--- config.mk ---
export PLATFORM = asap7
export DESIGN_NAME = mem_stage_p
export DESIGN_NICKNAME = d
export VERILOG_FILES = /design/src/rtl/mem_pkg.sv /design/src/rtl/load_align.sv /design/src/rtl/mem_stage_p.sv
export SDC_FILE = /design/constraint.sdc
export NUM_CORES = 1
export LEC_CHECK = 0
export ABC_CLOCK_PERIOD_IN_PS = 300
export BUFFER_PORTS_ARGS = -buffer_cell BUFx2_ASAP7_75t_R
export CORE_MARGIN = 1.5
export CORE_UTILIZATION = 30
export CORNER = BC
export CTS_CLUSTER_DIAMETER = 8
export CTS_CLUSTER_SIZE = 10
export DETAILED_ROUTE_END_ITERATION = 7
export PLACE_DENSITY_LB_ADDON = 0.15
export SYNTH_ARGS = -nofsm -noshare
export SYNTH_HDL_FRONTEND = slang
export SYNTH_SLANG_ARGS = --single-unit
--- constraint.sdc ---
# times in ps, capacitances in fF
create_clock -name CLK -period 300 [get_ports CLK]
set_clock_uncertainty 20 [all_clocks]
set_input_delay 60 -clock CLK [delete_from_list [all_inputs] [get_ports CLK]]
set_output_delay 60 -clock CLK [all_outputs]
set_load 1 [all_outputs]
--- src/rtl/mem_pkg.sv ---
// Shared definitions for the memory-access stage: access-size encodings,
// exception codes, FSM state type and lane/alignment helpers.
package mem_pkg;

   localparam logic [2:0] SZ_B  = 3'b000;
   localparam logic [2:0] SZ_H  = 3'b001;
   localparam logic [2:0] SZ_W  = 3'b010;
   localparam logic [2:0] SZ_D  = 3'b011;
   localparam logic [2:0] SZ_BU = 3'b100;
   localparam logic [2:0] SZ_HU = 3'b101;
   localparam logic [2:0] SZ_WU = 3'b110;

   localparam logic [1:0] EXC_NONE     = 2'b00;
   localparam logic [1:0] EXC_MISALIGN = 2'b01;
   localparam logic [1:0] EXC_TIMEOUT  = 2'b10;

   typedef enum logic {ST_IDLE, ST_BUSY} state_e;

   function automatic int lanes(input int xlen);
      return xlen / 8;
   endfunction

   // size[1:0] is the log2 of the access width, so it selects how many low bits must be zero
   function automatic logic misaligned(input logic [2:0] sz, input logic [2:0] a);
      case (sz[1:0])
         2'b01:   return a[0];
         2'b10:   return |a[1:0];
         2'b11:   return |a;
         default: return 1'b0;
      endcase
   endfunction

endpackage

--- src/rtl/load_align.sv ---
// Selects the addressed lane of a full aligned memory word and sign- or
// zero-extends it according to the load size.
module load_align
   import mem_pkg::*;
#(
   parameter int XLEN = 32,
   parameter int OW   = $clog2(XLEN/8)
) (
   input  logic [XLEN-1:0] rdata,
   input  logic [OW-1:0]   off,
   input  logic [2:0]      size,
   output logic [XLEN-1:0] data
);

   logic [XLEN-1:0] sh;

   always_comb begin
      sh = rdata >> {off, 3'b000};
      case (size)
         SZ_B:    data = XLEN'($signed(sh[7:0]));
         SZ_H:    data = XLEN'($signed(sh[15:0]));
         SZ_W:    data = XLEN'($signed(sh[31:0]));
         SZ_BU:   data = XLEN'(sh[7:0]);
         SZ_HU:   data = XLEN'(sh[15:0]);
         SZ_WU:   data = XLEN'(sh[31:0]);
         default: data = sh;
      endcase
   end

endmodule

--- src/rtl/mem_stage_p.sv ---
// MEM pipeline stage: drives a req/ack data-memory port for loads and stores,
// passes other instructions straight to the MEM/WB register, stalls EX while busy.
module mem_stage_p
   import mem_pkg::*;
#(
   parameter int XLEN    = 32,
   parameter int ADDR_W  = 32,
   parameter int REG_W   = 5,
   parameter int TIMEOUT = 15
) (
   input  logic                CLK,
   input  logic                RESET_N,
   input  logic                ex_valid,
   output logic                ex_ready,
   input  logic                ex_load,
   input  logic                ex_store,
   input  logic [2:0]          ex_size,
   input  logic [ADDR_W-1:0]   ex_addr,
   input  logic [XLEN-1:0]     ex_alu,
   input  logic [XLEN-1:0]     ex_wdata,
   input  logic [REG_W-1:0]    ex_rd,
   input  logic                ex_regwrite,
   input  logic [31:0]         ex_pc,
   input  logic                ex_branch,
   input  logic [31:0]         ex_jaddr,
   output logic                branch_o,
   output logic [31:0]         jaddr_o,
   output logic                mem_req,
   output logic                mem_we,
   output logic [ADDR_W-1:0]   mem_addr,
   output logic [XLEN/8-1:0]   mem_be,
   output logic [XLEN-1:0]     mem_wdata,
   input  logic                mem_ack,
   input  logic [XLEN-1:0]     mem_rdata,
   output logic                wb_valid,
   output logic [REG_W-1:0]    wb_rd,
   output logic                wb_we,
   output logic [XLEN-1:0]     wb_data,
   output logic [31:0]         wb_pc,
   output logic [1:0]          wb_exc,
   output state_e              dbg_state
);

   // Handshake: EX transfers a bundle on a rising edge where ex_valid && ex_ready;
   // memory holds mem_req and all mem_* fields until the edge where mem_ack is high.

   localparam int NB = lanes(XLEN);
   localparam int OW = $clog2(NB);
   localparam int CW = (TIMEOUT > 1) ? $clog2(TIMEOUT) : 1;

   state_e            state, state_d;
   logic [CW-1:0]     cnt;
   logic              to_hit;
   logic              pass_go, mis_go, acc_go, ack_done, to_done;

   logic              lat_store, lat_regwrite;
   logic [REG_W-1:0]  lat_rd;
   logic [31:0]       lat_pc;
   logic [2:0]        lat_size;
   logic [OW-1:0]     lat_off;
   logic [XLEN-1:0]   ld_data;
   logic [NB+XLEN-1:0] st_lanes;

   // Mirror of load_align: place low-aligned store data and enables in their lanes
   function automatic logic [NB+XLEN-1:0] store_lanes(input logic [XLEN-1:0] wd,
                                                      input logic [OW-1:0]   off,
                                                      input logic [2:0]      sz);
      logic [XLEN-1:0] d;
      logic [NB-1:0]   be;
      case (sz[1:0])
         2'b00:   begin d = XLEN'(wd[7:0]);  be = NB'(1);     end
         2'b01:   begin d = XLEN'(wd[15:0]); be = NB'(3);     end
         2'b10:   begin d = XLEN'(wd[31:0]); be = NB'(4'hF);  end
         default: begin d = wd;              be = '1;         end
      endcase
      return {be << off, d << {off, 3'b000}};
   endfunction

   assign st_lanes  = store_lanes(ex_wdata, ex_addr[OW-1:0], ex_size);
   assign ex_ready  = (state == ST_IDLE);
   assign branch_o  = ex_branch & ex_valid & ex_ready;
   assign jaddr_o   = ex_jaddr;
   assign dbg_state = state;
   assign to_hit    = (TIMEOUT != 0) && (cnt == CW'(TIMEOUT - 1));

   load_align #(.XLEN(XLEN), .OW(OW)) u_load_align (
      .rdata (mem_rdata),
      .off   (lat_off),
      .size  (lat_size),
      .data  (ld_data)
   );

   always_comb begin
      state_d  = state;
      pass_go  = 1'b0;
      mis_go   = 1'b0;
      acc_go   = 1'b0;
      ack_done = 1'b0;
      to_done  = 1'b0;
      case (state)
         ST_IDLE: begin
            if (ex_valid) begin
               if (!(ex_load || ex_store)) begin
                  pass_go = 1'b1;
               end else if (misaligned(ex_size, ex_addr[2:0])) begin
                  mis_go = 1'b1;
               end else begin
                  acc_go  = 1'b1;
                  state_d = ST_BUSY;
               end
            end
         end
         default: begin
            // An ack in the same cycle as the timeout still completes the access
            if (mem_ack) begin
               ack_done = 1'b1;
               state_d  = ST_IDLE;
            end else if (to_hit) begin
               to_done = 1'b1;
               state_d = ST_IDLE;
            end
         end
      endcase
   end

   always_ff @(posedge CLK or negedge RESET_N) begin
      if (!RESET_N) begin
         state        <= ST_IDLE;
         cnt          <= '0;
         mem_req      <= 1'b0;
         mem_we       <= 1'b0;
         mem_addr     <= '0;
         mem_be       <= '0;
         mem_wdata    <= '0;
         wb_valid     <= 1'b0;
         wb_rd        <= '0;
         wb_we        <= 1'b0;
         wb_data      <= '0;
         wb_pc        <= '0;
         wb_exc       <= EXC_NONE;
         lat_store    <= 1'b0;
         lat_regwrite <= 1'b0;
         lat_rd       <= '0;
         lat_pc       <= '0;
         lat_size     <= '0;
         lat_off      <= '0;
      end else begin
         state    <= state_d;
         wb_valid <= 1'b0;
         if (pass_go) begin
            wb_valid <= 1'b1;
            wb_rd    <= ex_rd;
            wb_we    <= ex_regwrite;
            wb_data  <= ex_alu;
            wb_pc    <= ex_pc;
            wb_exc   <= EXC_NONE;
         end
         if (mis_go) begin
            wb_valid <= 1'b1;
            wb_rd    <= ex_rd;
            wb_we    <= 1'b0;
            wb_data  <= '0;
            wb_pc    <= ex_pc;
            wb_exc   <= EXC_MISALIGN;
         end
         if (acc_go) begin
            lat_store    <= ex_store;
            lat_regwrite <= ex_regwrite;
            lat_rd       <= ex_rd;
            lat_pc       <= ex_pc;
            lat_size     <= ex_size;
            lat_off      <= ex_addr[OW-1:0];
            mem_req      <= 1'b1;
            mem_we       <= ex_store;
            mem_addr     <= ex_addr & ~ADDR_W'(NB - 1);
            {mem_be, mem_wdata} <= st_lanes;
            cnt          <= '0;
         end
         if (state == ST_BUSY && !mem_ack && !to_hit && TIMEOUT != 0) begin
            cnt <= cnt + 1'b1;
         end
         if (ack_done) begin
            mem_req  <= 1'b0;
            mem_we   <= 1'b0;
            wb_valid <= 1'b1;
            wb_rd    <= lat_rd;
            wb_we    <= lat_store ? 1'b0 : lat_regwrite;
            wb_data  <= lat_store ? '0 : ld_data;
            wb_pc    <= lat_pc;
            wb_exc   <= EXC_NONE;
         end
         if (to_done) begin
            mem_req  <= 1'b0;
            mem_we   <= 1'b0;
            wb_valid <= 1'b1;
            wb_rd    <= lat_rd;
            wb_we    <= 1'b0;
            wb_data  <= '0;
            wb_pc    <= lat_pc;
            wb_exc   <= EXC_TIMEOUT;
         end
      end
   end

endmodule

==> impl_metrics.ini, run 1 <==
[power_and_ir_drop]
power_density_nw_per_um2 = 18500
power.leakage_nw = 94.3
peakVddDrop_uv = 5200

[cells_and_area]
n_antenna_cell = 0
fin_util = 0.393
n_fill_cell = 2603
fin_nets = 1900
syn2layout_area_growth_pct = 29.8
fin_area_um2 = 199
drive_above_1_share = 0.378

[critical_path]
ff2ff_path_depth = 5
path_max_fanout = 40
cp-start-kind = flop
critical_path_class = flop to output port
reg2reg_slack_ps = 38
required_ps = 220
worst_path_max_delay_cell = DFFASRHQNx1
cpPeakStageDelay_ps = 61
worstReg2RegStart = dbg_state$_DFF_PN0_
crit_chain = BUFx4f -> BUFx2
cp_data_arrival_time_ps = 206
end_kind = output port
rr_endpoint = mem_be[2]$_DFFE_PN0P_

[route]
firstDrtPassIters = 4
via_per_inst = 6.92
wirelength_um = 4820
vias = 12900
ant_nets = 0
m3_length_um = 2160
wire_per_inst_um = 2.58
dr_wl_m4_um = 565
drtIter0Drc = 330
drt-m2-wl_um = 1870
drc = 0

[synth]
async_flop_share = 1.00
netlist_area_um2 = 153
synth.largest_area_cell = DFFASRHQNx1
ys.flop_type = DFFASRHQNx1
synth_top_area_share = 0.470
synth-seq-area-share = 0.470
synthTopCellsByCount = AO21x1, DFFASRHQNx1, INVx1, BUFx2, AND3x1
synthTopCellsByArea = DFFASRHQNx1, AO21x1, AND3x1
yosys_warnings = 1
syn_inst = 1161
synth_area_per_cell_um2 = 0.132
yosysUniqueCellTypes = 32
synth_seq_cells = 190
yosys.cell_count.top_type = AO21x1

[die]
core_um2 = 506
start_util = 0.303
die_w_um = 25.6
ios = 386
die-area_um2 = 655
rows = 83
die_y_um = 25.6

[worst_hold_path]
worstHoldStart = ex_alu[10]
min_path_cells = 3
hold_class = primary input to flop
whs_endpoint = wb_data[10]$_DFFE_PN0P_

[timing]
report.final.slew_viol_count = 0
period_share = 0.952
hold_violations = 0
finalSetupTns_ps = 0
relSlewSlack = 0.525
worst_pin_slew_ps = 152
rsz0062_at_grt = no
hold_ws_ps = 4.23
period_needed_ps = 285
fmax_mhz = 3500
setup_slack_ps = 14.5
setup_viol = 0

[place]
hpwl_um = 3390
pre_cts_ws_ps = 27.6
io_buffers = 319
gp_congestion = 0.554
place_area_um2 = 184

[clock_tree]
tritoncts = built
insertion_delay_ps = 63
cts_num_sinks = 190
root_buffer = BUFx8
clock_path_buffers = 2
post_cts.repair.setup_buffers = 0
cts-buffers-inserted = 17
clk_pin_slew_ps = 11
cts_max_level = 4

[global_route]
grt_pass1_vias = 11800
grt_max_degree = 58
grt-ovfl-total = 0
track_usage = 0.0882
grt_pass1_wl_um = 7050

[status]
status = finished clean

[flow_run]
max_cap_viol_count = 0
per-layer routing:
layer	share of wire	track usage	vias up
M4	0.12	0.0413	227
M6	0.0027	0.00265	0
M2	0.39	0.199	7075
M5	0.046	0.0300	24
M7	0	0	-
M1	-	-	4737
M3	0.45	0.164	878
cell families after synthesis:
kind of cell           count (synthesis)  synth area share
other                                  2          0.000571
AO/OA/AOI/OAI                        401             0.267
buffers and inverters                313             0.115
flip-flops                           190             0.470
AND/OR/NAND/NOR                      255             0.146
through the flow:
step,power [mW],cells
after floorplan,2.22,1351
after global placement,2.62,1750
after detailed placement,2.63,1750
after CTS,3.72,1869
after global routing,3.83,1871
final,3.68,1871
cell usage in the layout (no fill, tap or decap), drive strengths merged, types with 8 or more instances in the layout:
cell type and instances:
BUF 464, AO21 244, INV 199, DFFASRHQN 190
TIEHI 190, AND3 104, AND2 96, OA21 60
AO32 43, NAND2 23, OR3 20, AO221 16
AO22 8
worst max-delay path: cells and delay by family, from the launching register on:
kind                   cells  cell delay, ps
buffers and inverters      2              63
flip-flops                 1              61
how the worst max path moves through the flow:
| stage | from | end | slack [ps] | depth (start not counted) |
|---|---|---|---|---|
| 2_1_floorplan | ex_addr[0] | wb_data[6]$_DFFE_PN0P_ | 67 | 8 |
| 3_3_place_gp | ex_size[1] | mem_be[2]$_DFFE_PN0P_ | 30 | 6 |
| 3_5_place_dp | ex_size[1] | mem_be[2]$_DFFE_PN0P_ | 28 | 6 |
| 4_1_cts | dbg_state$_DFF_PN0_ | branch_o | 4 | 3 |
| 5_1_grt | dbg_state$_DFF_PN0_ | branch_o | 8 | 3 |
| 6_report | dbg_state$_DFF_PN0_ | ex_ready | 15 | 2 |
power breakdown:
| part | total (mW) | switching (mW) | internal, mW |
|---|---|---|---|
| combinational | 1.36 | 0.672 | 0.688 |
| sequential | 1.26 | 0.105 | 1.16 |
| clock | 1.05 | 0.441 | 0.611 |
| total | 3.68 | 1.22 | 2.46 |
final cells by class:
class,instances,area [um2],area share
sequential,190,72.0,0.362
multi-input combinational,656,63.4,0.319
timing repair buffer,443,33.6,0.169
inverter,192,8.47,0.0426
tie,192,8.40,0.0423
clock buffer,21,6.12,0.0308
tap,166,4.84,0.0244
clock inverter,11,1.92,0.00968
repair_timing:
| item | CTS | global route |
|---|---|---|
| hold endpoints to repair | 88 | 2 |
| setup endpoints to repair | 0 | 1 |
| resized for setup | 0 | 2 |
| hold buffers | 87 | 2 |
state kept, by name, summed over array words and instances, names as in the netlist:
name	count
lat_store	1
mem_req	1
wb_valid	1
mem_we	1
mem_wdata	32
wb_exc	2
mem_be	4
lat_pc	32
lat_rd	5
lat_off	2
wb_we	1
cnt	4
wb_rd	5
wb_data	32
mem_addr	30
lat_regwrite	1
wb_pc	32
dbg_state	1
lat_size	3
Note: power is estimated with default switching activity, not from simulation.
==> run 2: changes to the inputs <==
CORE_ASPECT_RATIO = 1.2   (was unset)
SYNTH_HIERARCHICAL = 1   (was unset)
SYNTH_MINIMUM_KEEP_SIZE = 0   (was unset)
==> impl_metrics.ini, run 2 <==
[place]
hpwl_um = 3680
dp.cells = 1840
gp_congestion = 0.554
place_area_um2 = 199
io_buffers = 319
pre_cts_ws_ps = 40.8

[cells_and_area]
fin_cells = 1951
final_common_cell = BUFx2
mostFrequentLayoutCells = BUFx2, INVx1, DFFASRHQNx1, TIEHIx1, AO21x1
multi_input_area_um2 = 76.3
fin_area_um2 = 213
syn2layout_area_growth_pct = 26.6
n_antenna_cell = 0
fin_nets = 1956
fin_util = 0.384
n_fill_cell = 2798
drive_above_1_share = 0.428
seq_area_um2 = 72.0

[clock_tree]
clock_path_buffers = 2
cts-buffers-inserted = 17
cts_max_level = 4
clk_pin_slew_ps = 12
cts_num_sinks = 190
tritoncts = built
insertion_delay_ps = 65
root_buffer = BUFx8

[critical_path]
critical_path_buf_inv_count = 4
critical_path_class = flop to output port
path_delay_family = buffers and inverters
cp_data_arrival_time_ps = 208
end_kind = output port
crit_chain = BUFx6f -> INVx4 -> BUFx6f -> BUFx2
crit_path_frequent_cell = BUFx6f
cp-start-kind = flop
rr_endpoint = wb_data[18]$_DFFE_PN0P_
required_ps = 220
path_max_fanout = 25
reg2reg_slack_ps = 40
ff2ff_path_depth = 8
worstReg2RegStart = lat_off[1]$_DFFE_PN0P_
worst_path_max_delay_cell = DFFASRHQNx1
cpPeakStageDelay_ps = 49

[route]
via_per_inst = 7.06
wire_per_inst_um = 2.66
ant_nets = 0
drtIter0Drc = 351
vias = 13800
firstDrtPassIters = 5
drc = 0
wirelength_um = 5190

[die]
core_um2 = 554
rows = 95
die_y_um = 28.9
ios = 386
die-area_um2 = 713
die_w_um = 24.6
start_util = 0.304

[global_route]
grt_pass1_vias = 12600
grt_pass1_wl_um = 7680
grt_max_degree = 58
grt_busiest_layer = M2
grt.m4_usage = 0.0425
grt_use_m3 = 0.166
grt-ovfl-total = 0
m2_usage = 0.193
track_usage = 0.0866

[power_and_ir_drop]
p_int_mw = 2.47
p_switching_mw = 1.24
power.leakage_nw = 99.1
power_mw = 3.71
seq_power_share = 0.335
power_frac_clock = 0.285
power_density_nw_per_um2 = 17400
switching_share = 0.334
peakVddDrop_uv = 7080
pwr-share-comb = 0.380

[synth]
yosysUniqueCellTypes = 33
ys.flop_type = DFFASRHQNx1
yosys.cell_count.top_type = INVx1
yosys_warnings = 33
synth-seq-area-share = 0.428
synth_top_area_share = 0.428
synth.largest_area_cell = DFFASRHQNx1
yosys.area_share.adder = 0
synth_compound_area_frac = 0.323
syn_inst = 1244
async_flop_share = 1.00
synthSimpleGateAreaFrac = 0.130
synth_area_per_cell_um2 = 0.135
synthTopCellsByCount = INVx1, DFFASRHQNx1, AO21x1, BUFx2, AND2x2
synth_xor_area_frac = 0
synth_comb_area_leader = compound AO/OA/AOI/OAI gates
synth_seq_cells = 190
synthTopCellsByArea = DFFASRHQNx1, AO21x1, AND2x2
netlist_area_um2 = 168

[status]
status = finished clean

[worst_hold_path]
worstHoldStart = ex_pc[13]
min_path_cells = 3
hold_class = primary input to flop
whs_endpoint = lat_pc[13]$_DFFE_PN0P_

[timing]
worst_pin_slew_ps = 111
relSlewSlack = 0.653
setup_slack_ps = 12.0
finalSetupTns_ps = 0
rsz0062_at_grt = no
hold_violations = 0
hold_ws_ps = 5.51
setup_viol = 0
period_needed_ps = 288
fmax_mhz = 3470
report.final.slew_viol_count = 0
period_share = 0.960

[flow_run]
max_cap_viol_count = 0
run 2: area by class of cell:
type	count	area share
multi-input cells	709	0.358
flip-flops and latches	190	0.338
repair buffers	438	0.157
inverters	200	0.0413
tie cells	192	0.0394
clock buffers	20	0.0277
well taps	190	0.0260
clock inverters	12	0.0121
run 2: how the worst max path moves through the flow:
stage                             start                   endpoint  cells past startpoint
floorplan                    ex_addr[0]  mem_wdata[30]$_DFFE_PN0P_                      7
global placement          mem_rdata[31]    wb_data[20]$_DFFE_PN0P_                      7
detailed placement             ex_valid  mem_wdata[22]$_DFFE_PN0P_                      6
CTS                 dbg_state$_DFF_PN0_                  dbg_state                      4
global route        dbg_state$_DFF_PN0_                  dbg_state                      4
finish              dbg_state$_DFF_PN0_                  dbg_state                      4
run 2: tightest hold or removal path, cell delays in order:
cell	delay [ps]
BUFx2	12
AND2x2	15
AO21x1	12
run 2: cell families after synthesis:
family,after synthesis
and+or+nand+nor,249
other,2
buffers and inverters,343
AOI/OAI and AO/OA,460
DFF,190
run 2: metal layers:
layer  share of wire  up-vias  wire length, um
M1                 -     5039                -
M6            0.0012        0                6
M7                 0        -                0
M3              0.47      861             2420
M2              0.39     7662             2030
M4              0.10      203              544
M5             0.037       18              194
run 2: power groups by stage:
| stage | clock network [mW] | logic [mW] | registers [mW] |
|---|---|---|---|
| 4_1_cts | 1.08 | 1.42 | 1.25 |
| 3_3_place_gp | 0 | 1.39 | 1.26 |
| 3_5_place_dp | 0 | 1.40 | 1.26 |
| 5_1_grt | 1.11 | 1.49 | 1.26 |
| 2_1_floorplan | 0 | 0.996 | 1.25 |
| 6_report | 1.06 | 1.41 | 1.25 |
run 2: timing repair:
item,4_1_cts,5_1_grt
setup buffers,0,0
gates resized for setup,1,1
setup endpoints to repair,1,1
endpoints found under the hold margin,114,16
cloned,0,0
hold buffers,69,10
==> run 3: changes to the inputs <==
CTS_CLUSTER_DIAMETER = unset   (was 8)
REMOVE_ABC_BUFFERS = 1   (was unset)
SYNTH_HIERARCHICAL = unset   (was 1)
SYNTH_MINIMUM_KEEP_SIZE = unset   (was 0)
==> impl_metrics.ini, run 3 (synthesis gave the netlist of run 1 again) <==
[clock_tree]
clock_path_buffers = 2
cts_max_level = 4
cts_num_sinks = 190
insertion_delay_ps = 62
tritoncts = built
post_cts.repair.setup_buffers = 0
cts_resized = 0
clk_pin_slew_ps = 12
cts-buffers-inserted = 17
root_buffer = BUFx8

[critical_path]
path_max_fanout = 41
end_kind = output port
required_ps = 220
critical_path_class = flop to output port
cp_data_arrival_time_ps = 211
cp-start-kind = flop

[die]
die_w_um = 23.6
die-area_um2 = 655
core_um2 = 506
start_util = 0.303
rows = 91
ios = 386
die_y_um = 27.7

[power_and_ir_drop]
pwr-share-comb = 0.372
switching_share = 0.328
p_int_mw = 2.46
seq_power_share = 0.344
p_switching_mw = 1.20
power_frac_clock = 0.283
power.leakage_nw = 94.1
peakVddDrop_uv = 5940
power_mw = 3.66
power_density_nw_per_um2 = 18400

[cells_and_area]
syn2layout_area_growth_pct = 29.7
drive_above_1_share = 0.379
n_antenna_cell = 0
fin_nets = 1903
final_common_cell = BUFx2
mostFrequentLayoutCells = BUFx2, AO21x1, DFFASRHQNx1, TIEHIx1, INVx1

[global_route]
grt_pass1_vias = 11800
grt_max_degree = 54
track_usage = 0.0854
grt_pass1_wl_um = 7030
grt-ovfl-total = 0

[timing]
relSlewSlack = 0.669
report.final.slew_viol_count = 0
worst_pin_slew_ps = 106
setup_slack_ps = 8.96
period_needed_ps = 291
rsz0062_at_grt = no
fmax_mhz = 3440
period_share = 0.970
setup_viol = 0
hold_violations = 0

[route]
wirelength_um = 4750
vias = 12900
ant_nets = 0
wire_per_inst_um = 2.51
drtIter0Drc = 317
drc = 0
via_per_inst = 6.83
firstDrtPassIters = 4

[place]
gp_congestion = 0.562
pre_cts_ws_ps = 33.0
hpwl_um = 3500
io_buffers = 319

[worst_hold_path]
hold_class = primary input to flop

[status]
status = finished clean

[flow_run]
max_cap_viol_count = 0
-- run 3: metal layers --
| metal | routed length (um) | global-route usage | vias to the layer above |
|---|---|---|---|
| M7 | 0 | 0 | - |
| M6 | 38 | 0.00665 | 0 |
| M5 | 294 | 0.0335 | 30 |
| M4 | 518 | 0.0366 | 239 |
| M3 | 2090 | 0.157 | 853 |
| M2 | 1810 | 0.191 | 7047 |
| M1 | - | - | 4743 |
-- run 3: path summary, 6_finish.rpt --
check	startpoint	slack, ps	depth (start not counted)	to
setup reg to reg	cnt[1]$_DFFE_PN0P_	45	6	wb_pc[18]$_DFFE_PN0P_
hold / removal	ex_alu[27]	4	3	wb_data[27]$_DFFE_PN0P_
setup / recovery	dbg_state$_DFF_PN0_	9	2	ex_ready
max in group asynchronous	RESET_N	158	4	wb_pc[14]$_DFFE_PN0P_
hold reg to reg	wb_exc[0]$_DFFE_PN0P_	20	1	wb_exc[0]$_DFFE_PN0P_
min in group asynchronous	RESET_N	9	3	mem_wdata[22]$_DFFE_PN0P_
-- run 3: cell type report --
class	count	area [um2]
Inverter	192	8.47
Multi-Input combinational cell	656	63.4
Clock inverter	9	1.11
Clock buffer	23	6.27
Sequential cell	190	72.0
Timing Repair Buffer	446	33.6
Fill cell	2634	307
Tie cell	192	8.40
Tap cell	182	5.31
-- run 3: power by group through the flow --
stage / combinational (mW) / sequential (mW) / clock [mW]
after floorplan: 0.877 / 1.29 / 0
after global placement: 1.34 / 1.28 / 0
after detailed placement: 1.35 / 1.28 / 0
after CTS: 1.38 / 1.26 / 1.06
after global routing: 1.44 / 1.27 / 1.09
final: 1.36 / 1.26 / 1.04
-- run 3: critical path, stage by stage (launching register included) --
cell and delay (ps):
DFFASRHQNx1 59, BUFx3 41, BUFx2 31
-- run 3: metrics by stage --
step | hold slack (ps) | instances | util | area, um2 | TNS, ps
finish | 3.87 | 1890 | 0.393 | 199 | 0
floorplan | 17.2 | 1230 | - | 152 | -35016
detailed placement | 19.4 | 1766 | 0.365 | 184 | 0
global placement | 20.0 | 1766 | 0.365 | 184 | 0
CTS | 0.00989 | 1889 | 0.393 | 198 | 0
global route | 0.0413 | 1890 | 0.393 | 199 | 0
-- run 3: timing repair --
action | 4_1_cts | 5_1_grt
hold endpoints to repair | 121 | 3
endpoints found under the setup margin | 0 | 0
hold buffers | 91 | 1
